===== config.mk =====
export PLATFORM = ihp-sg13g2
export DESIGN_NAME = instr_fetch_unit
export DESIGN_NICKNAME = d
export VERILOG_FILES = /design/src/rtl/fetch_pkg.sv /design/src/rtl/fetch_fifo.sv /design/src/rtl/instr_fetch_unit.sv
export SDC_FILE = /design/constraint.sdc
export NUM_CORES = 1
export LEC_CHECK = 0
export BUFFER_PORTS_ARGS = -buffer_cell sg13g2_buf_1
export CORE_MARGIN = 20
export CORE_UTILIZATION = 42
export DETAILED_ROUTE_END_ITERATION = 10
export GPL_TIMING_DRIVEN = 0
export SKIP_LAST_GASP = 1
export SLEW_MARGIN = 20
export SYNTH_ARGS = -nofsm -noshare
export SYNTH_HDL_FRONTEND = slang
export SYNTH_SLANG_ARGS = --single-unit

===== constraint.sdc =====
create_clock -name clk -period 1.6 [get_ports clk]
set_input_delay 0.32 -clock clk [delete_from_list [all_inputs] [get_ports clk]]
set_output_delay 0.32 -clock clk [all_outputs]
set_load 0.01 [all_outputs]

===== src/rtl/fetch_pkg.sv =====
// Shared types for the Simple_RISC fetch stage.
// Entry layout, FSM states and PC helpers.
package fetch_pkg;

  localparam int PC_W    = 32;
  localparam int INST_W  = 32;
  localparam int PC_STEP = 4;

  typedef struct packed {
    logic [PC_W-1:0]   pc;
    logic [INST_W-1:0] inst;
  } fetch_entry_t;

  typedef enum logic [1:0] {
    S_BOOT,
    S_FETCH,
    S_HALT
  } fetch_state_t;

  function automatic logic [PC_W-1:0] alignPc(
    input logic [PC_W-1:0] pc
  );
    return pc & ~PC_W'(3);
  endfunction

endpackage


===== src/rtl/fetch_fifo.sv =====
// Small synchronous FIFO with flush.
// Holds fetched entries and in-flight request tags.
module fetch_fifo #(
  parameter int DEPTH = 2,
  parameter int WIDTH = 32
) (
  input  logic                       clk,
  input  logic                       rst_n,
  input  logic                       flush,
  input  logic                       push,
  input  logic [WIDTH-1:0]           pushData,
  input  logic                       pop,
  output logic [WIDTH-1:0]           popData,
  output logic                       empty,
  output logic                       full,
  output logic [$clog2(DEPTH+1)-1:0] count
);

  localparam int PTR_W = (DEPTH > 1) ? $clog2(DEPTH) : 1;
  localparam int CNT_W = $clog2(DEPTH + 1);

  logic [WIDTH-1:0] mem [DEPTH];
  logic [PTR_W-1:0] wrPtr;
  logic [PTR_W-1:0] rdPtr;
  logic             doPush;
  logic             doPop;

  function automatic logic [PTR_W-1:0] nextPtr(
    input logic [PTR_W-1:0] p
  );
    return (p == PTR_W'(DEPTH - 1)) ? '0 : p + 1'b1;
  endfunction

  assign empty   = (count == '0);
  assign full    = (count == CNT_W'(DEPTH));
  assign doPop   = pop && !empty;
  assign doPush  = push && (!full || doPop);
  assign popData = mem[rdPtr];

  // pointer and occupancy bookkeeping; flush empties the queue
  always_ff @(posedge clk or negedge rst_n) begin
    if (!rst_n) begin
      wrPtr <= '0;
      rdPtr <= '0;
      count <= '0;
    end else if (flush) begin
      wrPtr <= '0;
      rdPtr <= '0;
      count <= '0;
    end else begin
      if (doPush) wrPtr <= nextPtr(wrPtr);
      if (doPop)  rdPtr <= nextPtr(rdPtr);
      count <= count + CNT_W'(doPush)
                     - CNT_W'(doPop);
    end
  end

  // storage write; contents need no reset
  always_ff @(posedge clk) begin
    if (doPush && !flush) mem[wrPtr] <= pushData;
  end

endmodule


===== src/rtl/instr_fetch_unit.sv =====
// Simple_RISC fetch stage: PC, imem requests,
// instruction buffer and branch redirect.
module instr_fetch_unit #(
  parameter logic [31:0] RESET_PC  = 32'h0000_0000,
  parameter int          PC_STEP   = 4,
  parameter int          BUF_DEPTH = 2
) (
  input  logic                         clk,
  input  logic                         rst_n,
  input  logic                         isBranchTaken,
  input  logic [fetch_pkg::PC_W-1:0]   branchPC,
  input  logic                         fetchHalt,
  output logic                         imemReqValid,
  input  logic                         imemReqReady,
  output logic [fetch_pkg::PC_W-1:0]   imemReqAddr,
  input  logic                         imemRspValid,
  input  logic [fetch_pkg::INST_W-1:0] imemRspData,
  output logic                         instValid,
  input  logic                         instReady,
  output logic [fetch_pkg::INST_W-1:0] inst,
  output logic [fetch_pkg::PC_W-1:0]   instPC
);

  import fetch_pkg::*;

  localparam int CNT_W = $clog2(BUF_DEPTH + 1);

  fetch_state_t    state;
  logic [PC_W-1:0] fetchPC;
  logic [PC_W-1:0] tagPC;
  logic [CNT_W-1:0] stale;
  logic [CNT_W-1:0] outstanding;
  logic [CNT_W-1:0] occupancy;
  logic [CNT_W-1:0] outNext;
  logic            hasCredit;
  logic            reqFire;
  logic            rspFire;
  logic            bufPush;
  logic            bufPop;
  logic            bufEmpty;
  logic            bufFull;
  logic            tagEmpty;
  logic            tagFull;
  fetch_entry_t    rspEntry;
  fetch_entry_t    headEntry;

  assign hasCredit =
    ({1'b0, occupancy} + {1'b0, outstanding})
      < (CNT_W + 1)'(BUF_DEPTH);

  assign imemReqValid = (state == S_FETCH)
                     && hasCredit && !tagFull;
  assign imemReqAddr  = fetchPC;
  assign reqFire      = imemReqValid && imemReqReady;

  // a response with nothing in flight is a leftover
  // from before reset and is ignored
  assign rspFire = imemRspValid && !tagEmpty;
  assign bufPop  = instValid && instReady
                && !isBranchTaken;
  assign bufPush = rspFire && (stale == '0)
                && (!bufFull || bufPop);

  assign outNext = outstanding + CNT_W'(reqFire)
                 - CNT_W'(rspFire);

  assign rspEntry = '{pc: tagPC, inst: imemRspData};

  assign instValid = !bufEmpty;
  assign inst      = bufEmpty ? '0 : headEntry.inst;
  assign instPC    = bufEmpty ? '0 : headEntry.pc;

  fetch_fifo #(
    .DEPTH(BUF_DEPTH),
    .WIDTH($bits(fetch_entry_t))
  ) u_buf (
    .clk     (clk),
    .rst_n   (rst_n),
    .flush   (isBranchTaken),
    .push    (bufPush),
    .pushData(rspEntry),
    .pop     (bufPop),
    .popData (headEntry),
    .empty   (bufEmpty),
    .full    (bufFull),
    .count   (occupancy)
  );

  // tag count doubles as the outstanding counter
  fetch_fifo #(
    .DEPTH(BUF_DEPTH),
    .WIDTH(PC_W)
  ) u_tag (
    .clk     (clk),
    .rst_n   (rst_n),
    .flush   (1'b0),
    .push    (reqFire),
    .pushData(fetchPC),
    .pop     (rspFire),
    .popData (tagPC),
    .empty   (tagEmpty),
    .full    (tagFull),
    .count   (outstanding)
  );

  // FSM, PC advance/redirect and stale tracking
  always_ff @(posedge clk or negedge rst_n) begin
    if (!rst_n) begin
      state   <= S_BOOT;
      fetchPC <= RESET_PC;
      stale   <= '0;
    end else begin
      unique case (state)
        S_BOOT:
          state <= S_FETCH;
        S_FETCH:
          if (fetchHalt && !isBranchTaken)
            state <= S_HALT;
        S_HALT:
          if (!fetchHalt || isBranchTaken)
            state <= S_FETCH;
        default:
          state <= S_BOOT;
      endcase

      if (isBranchTaken)
        fetchPC <= alignPc(branchPC);
      else if (reqFire)
        fetchPC <= fetchPC + PC_W'(PC_STEP);

      if (isBranchTaken)
        stale <= outNext;
      else if (rspFire && (stale != '0))
        stale <= stale - 1'b1;
    end
  end

endmodule


==> results of run 1 <==
-- final timing paths --
check	endpoint	slack, ps	cells past startpoint
setup / recovery	imemReqAddr[26]	100	8
hold / removal	imemReqAddr[20]	190	3
setup reg to reg	imemReqAddr[26]	100	8
hold reg to reg	u_tag.mem[1][9]	280	2
max in group asynchronous	stale[0]	670	4
min in group asynchronous	imemReqAddr[28]	340	2
-- cells in the mapped netlist (2+ instances only) --
library cell and number:
sg13g2_buf_8 22, sg13g2_xor2_1 8, sg13g2_or4_1 4, sg13g2_nor2_1 13, sg13g2_inv_1 9, sg13g2_dfrbpq_1 226
sg13g2_mux2_2 2, sg13g2_buf_4 5, sg13g2_a21oi_1 65, sg13g2_nor3_1 5, sg13g2_a21o_1 3, sg13g2_xnor2_1 26
sg13g2_and4_1 3, sg13g2_nor4_2 8, sg13g2_buf_1 41, sg13g2_and2_1 8, sg13g2_mux2_1 211, sg13g2_o21ai_1 38
sg13g2_nand3_1 13, sg13g2_and3_1 2, sg13g2_buf_2 11, sg13g2_nand2_1 108, sg13g2_nand4_1 8, sg13g2_nor2b_1 5
sg13g2_nor4_1 9, sg13g2_nand2b_1 62
-- cells in the final DEF (no fill, tap or decap), types with 5 or more instances in the layout --
cell / Yosys / routed
sg13g2_a21oi_1: 65 / 52
sg13g2_a21oi_2: 0 / 13
sg13g2_and2_1: 8 / 8
sg13g2_buf_1: 41 / 191
sg13g2_buf_16: 1 / 34
sg13g2_buf_2: 11 / 50
sg13g2_buf_4: 5 / 23
sg13g2_buf_8: 22 / 52
sg13g2_dfrbpq_1: 226 / 222
sg13g2_inv_1: 9 / 9
sg13g2_mux2_1: 211 / 211
sg13g2_nand2_1: 108 / 108
sg13g2_nand2b_1: 62 / 62
sg13g2_nand3_1: 13 / 13
sg13g2_nand4_1: 8 / 8
sg13g2_nor2_1: 13 / 13
sg13g2_nor3_1: 5 / 5
sg13g2_nor4_1: 9 / 8
sg13g2_nor4_2: 8 / 9
sg13g2_o21ai_1: 38 / 38
sg13g2_tiehi: 1 / 184
sg13g2_xnor2_1: 26 / 26
sg13g2_xor2_1: 8 / 8
-- stage by stage --
step	setup TNS, ps	util, %
floorplan	0	-
global placement	-4820	48.7
detailed placement	-43620	49.7
CTS	-6.97	54.3
global route	-52.6	54.9
finish	0	54.9
-- flip-flops by register name, summed over array words and instances, names as in the netlist --
signal       cells
u_buf.mem      124
u_tag.mem       60
imemReqAddr     30
stale            2
state            2
u_buf.count      2
u_tag.count      2
u_buf.rdPtr      1
u_buf.wrPtr      1
u_tag.rdPtr      1
u_tag.wrPtr      1
-- kinds of logic after synthesis --
kind of cell,synth area share (%)
other,0.0733
AOI/OAI and AO/OA,4.91
and+or+nand+nor,11.5
xor gates and xnor gates,2.49
DFF,55.9
muxes,19.5
buffers and inverters,5.55
-- area by class of cell --
cell class	count	area share, %
Buffer	79	4.43
Clock buffer	42	6.80
Inverter	9	0.195
Multi-Input combinational cell	606	30.6
Sequential cell	226	44.1
Tie cell	188	5.43
Timing Repair Buffer	230	8.49
-- power groups by stage --
stage / clock, W / sequential, W / combinational [W]
after floorplan: 0 / 0.0112 / 0.00319
after global placement: 0 / 0.0114 / 0.00407
after detailed placement: 0 / 0.0115 / 0.00429
after CTS: 0.00516 / 0.0114 / 0.00458
after global routing: 0.00537 / 0.0116 / 0.00509
final: 0.00508 / 0.0114 / 0.00463
-- per-layer routing --
layer,global-route usage (%),up-vias,wire [um]
Metal3,12.8,53,18000
Metal4,0,0,332
Metal5,0,-,0
Metal1,-,4082,-
Metal2,18.8,3212,20600
-- critical path: cells and delay by family, from the launching register on --
family                 cells  cell delay (ps)
AO/OA/AOI/OAI              1               60
XOR/XNOR                   1              130
buffers and inverters      3              340
flip-flops                 1              240
AND/OR/NAND/NOR            3              610
-- timing repair --
item                                    4_1_cts  5_1_grt
gates resized for setup                     108       45
gates cloned                                  0        0
pin swaps                                     1        2
endpoints found under the setup margin      187      206
setup buffers                                 5        3
==> reports/metrics.sh, run 1 <==
CRIT_START='imemReqAddr[10]'
VIA_COUNT_OF_THE_FIRST_GLOBAL_ROUTING_PASS=7951
FLOORPLAN.DIE_AREA_UM2=66100
STATUS='complete, no violations'
HOLD_WS_PS=188
CRIT_CHAIN='nand3_1, or4_1, buf_4, buf_16, buf_2, nor4_2, xnor2_1, o21ai_1'
MULTI_INPUT_AREA_UM2=7700
CTS_TREE='done'
STD_CELL_ROWS=56
HOLD_BUFFERS=0
POSTSYNTHAREAPERCELL_UM2=21.4
SEQ_POWER_SHARE_PCT=54.0
POSTSYNTH.TOPFLOPCELL='sg13g2_dfrbpq_1'
MAX_CLOCK_FREQ_GHz=0.665
TRITONCTS_BUFFER_COUNT=38
GRT_REMAINING_OVERFLOW=0
CRIT_FANOUT=8
POST-PLACE-WS_PS=-357
HOLD_VIOL_FINAL=0
FINALPOWER_W=0.0211
ANTENNA_CELLS_INSERTED=0
WORST_PATH_MAX_DELAY_CELL='sg13g2_or4_1'
WORST_SLEW_PIN_SLEW_PS=287
NUMBER_OF_MAX_CAP_VIOLATIONS=0
CPPEAKSTAGEDELAY_PS=250
IOS=169
POST_PLACE_CELLS=1332
FINAL_DESIGN_AREA_NO_FILL_UM2=25100
LAYOUT.FILLER_CELLS=2425
SETUP_WS_PS=96.7
CLOCK-SKEW-FINAL_PS=7.39
COMBPWRFRAC_PCT=21.9
TIMING.CRITICAL_PATH.TO_TYPE='flip-flop'
PORT_BUFFERS=160
ANTENNA_FOUND_INITIAL=0
FINAL_PERIOD_UTILIZATION_PCT=94.0
FINAL_LAYOUT_SIZE_SUFFIX_GT1_SHARE_PCT=13.9
FINAL_NET_COUNT=1449
DRCVIOLATIONCOUNT=0
CRITPATHLAUNCHTYPE='flip-flop'
SYNTH_WARNINGS=1
FINALSETUPVIOLCOUNT=0
SW_FRAC_OF_TOTAL_PCT=20.5
REGAREA_UM2=11100
YOSYS_REGISTER_BITS=226
SYNTHDOMINANTAREACELLTYPE='sg13g2_dfrbpq_1'
FINISH.CELL_COUNT_WITHOUT_FILLERS=1380
GRT_PASS1_WL_MM=57.8
DRT_WL_TOTAL_MM=38.9
TRACK_USAGE_PCT=7.73
CTS_ROOT_BUFFER='sg13g2_buf_8'
POST-ROUTE-MIN-PERIOD_PS=1500
DRV_FANOUT=0
POST_DETAILED_PLACEMENT_CELL_AREA_UM2=22800
VIA_COUNT=7347
DR.FIRST_ITER.DRC_COUNT=302
CRITICALPATHCATEGORY='flip-flop to flip-flop'
FLOW.AREA_GROWTH_FROM_SYNTHESIS_PCT=27.0
REG2REG_FROM='imemReqAddr[10]'
NUMBER_OF_SEARCH_AND_REPAIR_ITERATIONS_IN_THE_FIRST_DETAILED_ROUTING_PASS=4
PLACE.GP.CONGESTION=0.526
SWITCHINGPOWER_W=0.00433
WL_PER_CELL_UM=28.2
RSZ0062_AT_GRT='yes'
YOSYS.CELL_TYPES.COUNT=35
POSTSYNTHCELLCOUNT=924
VIASPERCELL=5.32
INITIAL_CORE_UTIL_PCT=43.2
CLK_PATH_BUF_DEPTH=3
POWER.DENSITY_nW_PER_UM2=839
SYNTHESIS.AREA_UM2=19800
STARTPOINT_OF_THE_TIGHTEST_HOLD_CHECK_PATH='branchPC[20]'
YS_SEQ_AREA_SHARE_PCT=55.9
FLOORPLAN.DIE.HEIGHT_UM=257
VDD_DROP_MAX_mV=11.5
INTERNAL-POWER_W=0.0168
GRT_MAX_DEGREE=9
CRIT_REQUIRED_PS=1760
CORE_UM2=45800
DIEWIDTH_UM=257
POST_SYNTH_MAIN_AREA_CONTRIBUTORS='sg13g2_dfrbpq_1 56%, sg13g2_mux2_1 19%, sg13g2_nand2_1 4.0%, sg13g2_a21oi_1 3.0%, sg13g2_nand2b_1 2.8%'
HP-CLASS='input pin to flip-flop'
CTS_MAX_LEVEL=3
SYNTH_TOP_CELL_AREA_SHARE_PCT=55.9
NWELLTAPS=0
CLK-INSERTION-DELAY-LATE_PS=290
REPORT.FINAL.SLEW_VIOL_COUNT=0
DP_HPWL_MM=30.0
CLOCK-SINKS=226
PWR-SHARE-CLK_PCT=24.1
STATIC-LEAKAGE-POWER_nW=1470
CTS.REPORTEDPATHS.CLKPINSLEW_PS=30
DRT.ANTENNA.VIOLATING_NETS=0
TIMING.SLEW.HEADROOM_PCT=88.6
WORST_EP_ARRIVAL_TIME_PS=1670
No activity file was read; power rests on OpenSTA's default activity.
==> run 2, diff against run 1 <==
--- a/config.mk
+++ b/config.mk
@@ -7,9 +7,10 @@
 export LEC_CHECK = 0
 export BUFFER_PORTS_ARGS = -buffer_cell sg13g2_buf_1
 export CORE_MARGIN = 20
-export CORE_UTILIZATION = 42
+export CORE_UTILIZATION = 45
 export DETAILED_ROUTE_END_ITERATION = 10
 export GPL_TIMING_DRIVEN = 0
+export PLACE_DENSITY = 0.67
 export SKIP_LAST_GASP = 1
 export SLEW_MARGIN = 20
 export SYNTH_ARGS = -nofsm -noshare
==> reports/metrics.sh, run 2 (same netlist as run 1, synthesis figures left out) <==
CRITICALPATHCATEGORY='flip-flop to flip-flop'
ROUTEDLENGTHMETAL2_MM=19.5  # -5.5%
DP_HPWL_MM=29.7  # -1.1%
DR.FIRST_ITER.DRC_COUNT=286  # -5.3%
CLK_PATH_BUF_DEPTH=3  # unchanged
STD_CELL_ROWS=54  # -3.6%
PLACE.GP.CONGESTION=0.521  # -0.88%
SETUP_WS_PS=91.2  # -5.46 ps
LARGEST_REGISTER_FF_COUNT=124  # unchanged
POST-PLACE-WS_PS=-340  # +17.7 ps
CTS_ROOT_BUFFER='sg13g2_buf_8'
POST-ROUTE-MIN-PERIOD_PS=1510  # +5.46 ps
TRITONCTS_BUFFER_COUNT=38  # unchanged
WORST_SLEW_PIN_SLEW_PS=255  # -32.1 ps
IOS=169  # unchanged
ANTENNA_CELLS_INSERTED=0  # unchanged
FINAL_NET_COUNT=1449  # unchanged
INITIAL_CORE_UTIL_PCT=46.3  # +3.1 points
CORE_UM2=42700  # -6.8%
REG2REG_SETUP_SLACK_PS=90  # about the same
GRT_REMAINING_OVERFLOW=0  # unchanged
HOLD_WS_PS=189  # +0.682 ps
CTS_TREE='done'
DIEWIDTH_UM=250  # -2.9%
ANTENNA_FOUND_INITIAL=0  # unchanged
VDD_DROP_MAX_mV=32.7  # +190%
MAX_CLOCK_FREQ_GHz=0.663  # -0.36%
WORST_EP_ARRIVAL_TIME_PS=1680  # about the same
CRITICAL_PATH.N_BUFFERS_INVERTERS=3  # unchanged
NUMBER_OF_MAX_CAP_VIOLATIONS=0  # unchanged
WL_PER_CELL_UM=27.8  # -1.2%
RSZ0062_AT_GRT='no'
TIMING.CRITICAL_PATH.TO_TYPE='flip-flop'
HOLD_BUFFERS=0  # unchanged
LAYOUT_COMMON_CELLS='222 x sg13g2_dfrbpq_1, 211 x sg13g2_mux2_1, 205 x sg13g2_buf_1'
POST_PLACE_CELLS=1333  # +0.075%
FLOW.AREA_GROWTH_FROM_SYNTHESIS_PCT=26.5
TIMING.HOLD.WORST_PATH_DEPTH=3  # unchanged
ROUTE.METAL4.WL_UM=749  # +130%
DRT_WL_TOTAL_MM=38.4  # -1.2%
REPORT.FINAL.SLEW_VIOL_COUNT=0  # unchanged
MULTI_INPUT_AREA_UM2=7670  # -0.40%
VIA_COUNT=7355  # +0.11%
WL_METAL3_MM=18.2  # +1.3%
STATIC-LEAKAGE-POWER_nW=1280  # -13%
CLK-INSERTION-DELAY-LATE_PS=290  # about the same
STATUS='complete, no violations'
DRT.ANTENNA.VIOLATING_NETS=0  # unchanged
CLOCK-SKEW-FINAL_PS=6.04  # -1.35 ps
TIMING.CRITICAL_PATH.MAX_DELAY_FAMILY='simple AND/OR/NAND/NOR gates'
VIA_COUNT_OF_THE_FIRST_GLOBAL_ROUTING_PASS=8071  # +1.5%
POWER.DENSITY_nW_PER_UM2=840  # +0.14%
DRV_FANOUT=0  # unchanged
CTS.REPORTEDPATHS.CLKPINSLEW_PS=30  # about the same
CTS_MAX_LEVEL=3  # unchanged
FLOORPLAN.DIE.HEIGHT_UM=250  # -2.9%
HP-CLASS='input pin to flip-flop'
NWELLTAPS=0  # unchanged
GRT_MAX_DEGREE=9  # unchanged
REGAREA_UM2=11100  # unchanged
TRACK_USAGE_PCT=8.14  # +0.41 points
CRIT_CHAIN='nand3_1, or4_1, buf_4, buf_16, buf_2, nor4_1, xnor2_1, o21ai_1'
CLOCK-SINKS=226  # unchanged
REGMOSTFLOPS='u_buf.mem'
HOLD_VIOL_FINAL=0  # unchanged
WORST_PATH_MAX_DELAY_CELL='sg13g2_dfrbpq_1'
PORT_BUFFERS=160  # unchanged
FINAL_PERIOD_UTILIZATION_PCT=94.3  # +0.34 points
FINAL_DESIGN_AREA_NO_FILL_UM2=25000  # -0.43%
WORST_R2R_PATH_DEPTH=8  # unchanged
POST_DETAILED_PLACEMENT_CELL_AREA_UM2=22800  # about the same
TIMING.RR.END='imemReqAddr[19]'
GRT_PASS1_WL_MM=57.5  # -0.48%
FLOORPLAN.DIE_AREA_UM2=62400  # -5.6%
CPPEAKSTAGEDELAY_PS=240  # about the same
DRCVIOLATIONCOUNT=0  # unchanged
REG2REG_FROM='imemReqAddr[10]'
CRITPATHLAUNCHTYPE='flip-flop'
LAYOUT.CELLS.MOST_COMMON='sg13g2_dfrbpq_1'
LAYOUT.FILLER_CELLS=2182  # -10%
FINALSETUPVIOLCOUNT=0  # unchanged
CRIT_FANOUT=8  # unchanged
VIASPERCELL=5.33  # +0.11%
FINISH.CELL_COUNT_WITHOUT_FILLERS=1380  # unchanged
WORST_HOLD_PATH.ENDPOINT='imemReqAddr[9]'
FINAL_LAYOUT_SIZE_SUFFIX_GT1_SHARE_PCT=12.6  # -1.3 points
STARTPOINT_OF_THE_TIGHTEST_HOLD_CHECK_PATH='branchPC[9]'
NUMBER_OF_SEARCH_AND_REPAIR_ITERATIONS_IN_THE_FIRST_DETAILED_ROUTING_PASS=4  # unchanged
TIMING.SLEW.HEADROOM_PCT=89.8  # +1.3 points
CRIT_REQUIRED_PS=1770  # about the same
FINALPOWER_W=0.0210  # -0.29%
==> run 2: cell types whose count changed in the layout (fill, tap and decap cells not counted) <==
cell	change
sg13g2_buf_1	+14
sg13g2_buf_2	-13
sg13g2_a21oi_1	+5
sg13g2_a21oi_2	-5
sg13g2_buf_8	-5
sg13g2_buf_4	+4
sg13g2_nand2_1	-1
sg13g2_nand2_2	+1
sg13g2_nor2_1	-1
sg13g2_nor2_2	+1
sg13g2_nor4_1	+1
sg13g2_nor4_2	-1
==> run 2: what timing repair did <==
| action | CTS | global route |
|---|---|---|
| setup buffers | 2 | 5 |
| pin swaps | 1 | 5 |
| endpoints found under the setup margin | 186 | 176 |
| resized for setup | 92 | 36 |
==> run 2: through the flow <==
step | TNS, ps | utilization (%)
6_report | 0 | 58.6
5_1_grt | 0 | 58.6
4_1_cts | 0 | 58.2
3_5_place_dp | -39960 | 53.3
3_3_place_gp | -2500 | 52.2
2_1_floorplan | 0 | -
==> run 2: worst min-delay path, cell delays in order <==
cell and delay, ps:
sg13g2_buf_1 50, sg13g2_nand2_1 40, sg13g2_o21ai_1 40
==> run 2: how the worst max path moves through the flow <==
stage                         start               end  slack, ps  cells past startpoint
global route            u_buf.rdPtr           inst[0]          2                      6
CTS                  u_buf.count[0]          inst[29]          4                      8
finish              imemReqAddr[10]   imemReqAddr[19]         90                      8
global placement        u_buf.rdPtr        instPC[16]       -110                      6
detailed placement     imemRspValid  u_buf.mem[0][36]       -340                     11
floorplan              imemRspValid  u_buf.mem[0][34]        250                      9
==> run 2: final cells by class <==
class	count	area share [%]
repair buffers	230	8.17
flip-flops and latches	226	44.2
multi-input cells	606	30.6
plain buffers	79	4.49
clock buffers	42	6.83
tie cells	188	5.45
inverters	9	0.196
==> run 2: per-layer routing <==
layer / vias up / global-route usage (%) / share of wire, %
Metal5: - / 0 / 0
Metal3: 70 / 13.9 / 47
Metal2: 3199 / 19.2 / 51
Metal4: 0 / 0 / 1.9
Metal1: 4086 / - / -
==> run 2: power breakdown <==
| part | switching [W] | internal, W | total (W) |
|---|---|---|---|
| Combinational | 0.00188 | 0.00266 | 0.00454 |
| Sequential | 0.000743 | 0.0106 | 0.0114 |
| Clock | 0.00169 | 0.00340 | 0.00510 |
| Total | 0.00432 | 0.0167 | 0.0210 |
==> run 3, diff against run 2 <==
--- a/config.mk
+++ b/config.mk
@@ -5,12 +5,11 @@
 export SDC_FILE = /design/constraint.sdc
 export NUM_CORES = 1
 export LEC_CHECK = 0
-export BUFFER_PORTS_ARGS = -buffer_cell sg13g2_buf_1
 export CORE_MARGIN = 20
 export CORE_UTILIZATION = 45
 export DETAILED_ROUTE_END_ITERATION = 10
+export DONT_BUFFER_PORTS = 1
 export GPL_TIMING_DRIVEN = 0
-export PLACE_DENSITY = 0.67
 export SKIP_LAST_GASP = 1
 export SLEW_MARGIN = 20
 export SYNTH_ARGS = -nofsm -noshare
==> reports/metrics.sh, run 3 (same netlist as run 1, synthesis figures left out) <==
TRITONCTS_BUFFER_COUNT=38  # unchanged
HP-CLASS='input pin to asynchronous set/reset pin'
REG2REG_SETUP_SLACK_PS=90  # about the same
DIEWIDTH_UM=250  # unchanged
LAYOUT.CORE_UTILIZATION_PCT=56.0  # -2.7 points
FINALSETUPVIOLCOUNT=0  # unchanged
FINAL_NET_COUNT=1279  # -12%
REGMOSTFLOPS='u_buf.mem'
CRIT_FANOUT=8  # unchanged
CLOCK-SKEW-FINAL_PS=6.42  # +0.381 ps
MAX_CLOCK_FREQ_GHz=0.663  # about the same
HOLD_VIOL_FINAL=0  # unchanged
MULTI_INPUT_AREA_UM2=7900  # +3.0%
ROUTEDLENGTHMETAL2_MM=18.7  # -4.1%
DP_HPWL_MM=28.7  # -3.4%
ANTENNA_FOUND_INITIAL=0  # unchanged
WL_PER_CELL_UM=30.7  # +10%
CTS_MAX_LEVEL=3  # unchanged
WORST_SLEW_PIN_SLEW_PS=259  # +4.13 ps
LARGEST_REGISTER_FF_COUNT=124  # unchanged
CRIT_REQUIRED_PS=1770  # about the same
NUMBER_OF_SEARCH_AND_REPAIR_ITERATIONS_IN_THE_FIRST_DETAILED_ROUTING_PASS=4  # unchanged
CLK-INSERTION-DELAY-LATE_PS=290  # about the same
FINAL_PERIOD_UTILIZATION_PCT=94.2  # about the same
HOLD_BUFFERS=0  # unchanged
CTS.REPORTEDPATHS.CLKPINSLEW_PS=30  # about the same
IOS=169  # unchanged
GRT_MAX_DEGREE=43  # +34
DRT_WL_TOTAL_MM=37.1  # -3.4%
DRCVIOLATIONCOUNT=0  # unchanged
NUMBER_OF_MAX_CAP_VIOLATIONS=0  # unchanged
PLACE.GP.CONGESTION=0.523  # +0.29%
WL_METAL3_MM=17.9  # -1.7%
POST-ROUTE-MIN-PERIOD_PS=1510  # -1.30 ps
DR.FIRST_ITER.DRC_COUNT=259  # -9.4%
STATUS='complete, no violations'
CLOCK-SINKS=226  # unchanged
FLOORPLAN.DIE.HEIGHT_UM=250  # unchanged
REGAREA_UM2=11100  # unchanged
TRACK_USAGE_PCT=7.91  # -0.23 points
PORT_BUFFERS=0  # -100%
CPPEAKSTAGEDELAY_PS=250  # about the same
WORST_EP_ARRIVAL_TIME_PS=1670  # about the same
TIMING.SLEW.HEADROOM_PCT=89.7  # -0.16 points
REPORT.FINAL.SLEW_VIOL_COUNT=0  # unchanged
CLK_PATH_BUF_DEPTH=3  # unchanged
TIMING.CRITICAL_PATH.TO_TYPE='flip-flop'
VIA_COUNT=6792  # -7.7%
DRT.ANTENNA.VIOLATING_NETS=0  # unchanged
LAYOUT.FILLER_CELLS=2167  # -0.69%
CORE_UM2=42700  # unchanged
WORST_PATH_MAX_DELAY_CELL='sg13g2_or4_1'
ANTENNA_CELLS_INSERTED=0  # unchanged
CTS_TREE='done'
CRITICALPATHCATEGORY='flip-flop to flip-flop'
POWER.DENSITY_nW_PER_UM2=873  # +3.9%
STATIC-LEAKAGE-POWER_nW=1350  # +5.6%
FINAL_LAYOUT_SIZE_SUFFIX_GT1_SHARE_PCT=16.4  # +3.8 points
VIA_COUNT_OF_THE_FIRST_GLOBAL_ROUTING_PASS=7551  # -6.4%
GRT_REMAINING_OVERFLOW=0  # unchanged
NWELLTAPS=0  # unchanged
CRITPATHLAUNCHTYPE='flip-flop'
SETUP_WS_PS=92.5  # +1.30 ps
GRT_PASS1_WL_MM=55.3  # -3.9%
VDD_DROP_MAX_mV=23.3  # -29%
POST-PLACE-WS_PS=-281  # +59.1 ps
LAYOUT.CELLS.MOST_COMMON='sg13g2_dfrbpq_1'
WORST_R2R_PATH_DEPTH=9  # +1
ROUTE.METAL4.WL_UM=533  # -29%
FLOW.AREA_GROWTH_FROM_SYNTHESIS_PCT=20.8
DRV_FANOUT=0  # unchanged
STD_CELL_ROWS=54  # unchanged
INITIAL_CORE_UTIL_PCT=46.3  # unchanged
VIASPERCELL=5.61  # +5.3%
LAYOUT_COMMON_CELLS='222 x sg13g2_dfrbpq_1, 211 x sg13g2_mux2_1, 184 x sg13g2_tiehi'
CRIT_CHAIN='buf_8, nand3_1, or4_1, buf_4, buf_16, buf_2, nor4_1, xnor2_1, o21ai_1'
CTS_ROOT_BUFFER='sg13g2_buf_8'
RSZ0062_AT_GRT='yes'
FLOORPLAN.DIE_AREA_UM2=62400  # unchanged
[run 3: changes by cell type in the layout (fill, tap and decap cells not counted)]
cell            change
sg13g2_a21oi_1     -44
sg13g2_a21oi_2     +44
sg13g2_buf_1      -152
sg13g2_buf_2        -8
sg13g2_buf_4        -5
sg13g2_buf_8        -5
sg13g2_nand2_1      +1
sg13g2_nand2_2      -1
sg13g2_nor2_1       +1
sg13g2_nor2_2       -1
[run 3: layout make-up]
cell class | instances | area share (%)
Timing Repair Buffer | 59 | 3.09
Multi-Input combinational cell | 606 | 33.0
Clock buffer | 42 | 7.15
Tie cell | 188 | 5.71
Inverter | 9 | 0.205
Sequential cell | 226 | 46.3
Buffer | 80 | 4.46
[run 3: timing repair]
| action | 4_1_cts | 5_1_grt |
|---|---|---|
| setup endpoints to repair | 187 | 202 |
| setup buffers | 3 | 1 |
| gates resized for setup | 91 | 51 |
| pin swaps | 3 | 4 |
[run 3: path summary, 6_finish.rpt]
| path | endpoint | from |
|---|---|---|
| setup / recovery | imemReqAddr[19] | imemReqAddr[5] |
| hold reg to reg | u_tag.mem[1][4] | u_tag.mem[1][4] |
| min in group clk | imemReqAddr[25] | branchPC[25] |
| hold / removal | imemReqAddr[23] | rst_n |
| max in group asynchronous | imemReqAddr[8] | rst_n |
| setup reg to reg | imemReqAddr[19] | imemReqAddr[5] |
[run 3: per-stage QoR]
stage	area [um^2]	power (W)	setup TNS [ps]	instances	hold slack, ps
CTS	23600	0.0209	-29.0	1208	105
global placement	21100	0.0153	0	1110	274
detailed placement	21500	0.0155	-24610	1164	278
floorplan	21100	0.0144	0	1110	263
finish	23900	0.0209	0	1210	132
global route	23900	0.0218	-14.9	1210	98.7
[run 3: layer usage]
metal / global-route usage (%) / part of all wire [%] / vias up
Metal5: 0 / 0 / -
Metal2: 18.2 / 50 / 2991
Metal1: - / - / 3744
Metal3: 13.8 / 48 / 57
Metal4: 0 / 1.4 / 0
[run 3: where the power goes]
| part | switching (W) | total, W | internal, W |
|---|---|---|---|
| combinational | 0.00186 | 0.00436 | 0.00249 |
| sequential | 0.000760 | 0.0114 | 0.0106 |
| clock | 0.00170 | 0.00510 | 0.00340 |
| total | 0.00432 | 0.0209 | 0.0165 |
[run 3: worst max-delay path, delay by kind of cell (launching register included)]
family | cells | cell delay (ps)
AND/OR/NAND/NOR | 3 | 570
flip-flops | 1 | 200
XOR/XNOR | 1 | 140
AO/OA/AOI/OAI | 1 | 70
buffers and inverters | 4 | 410
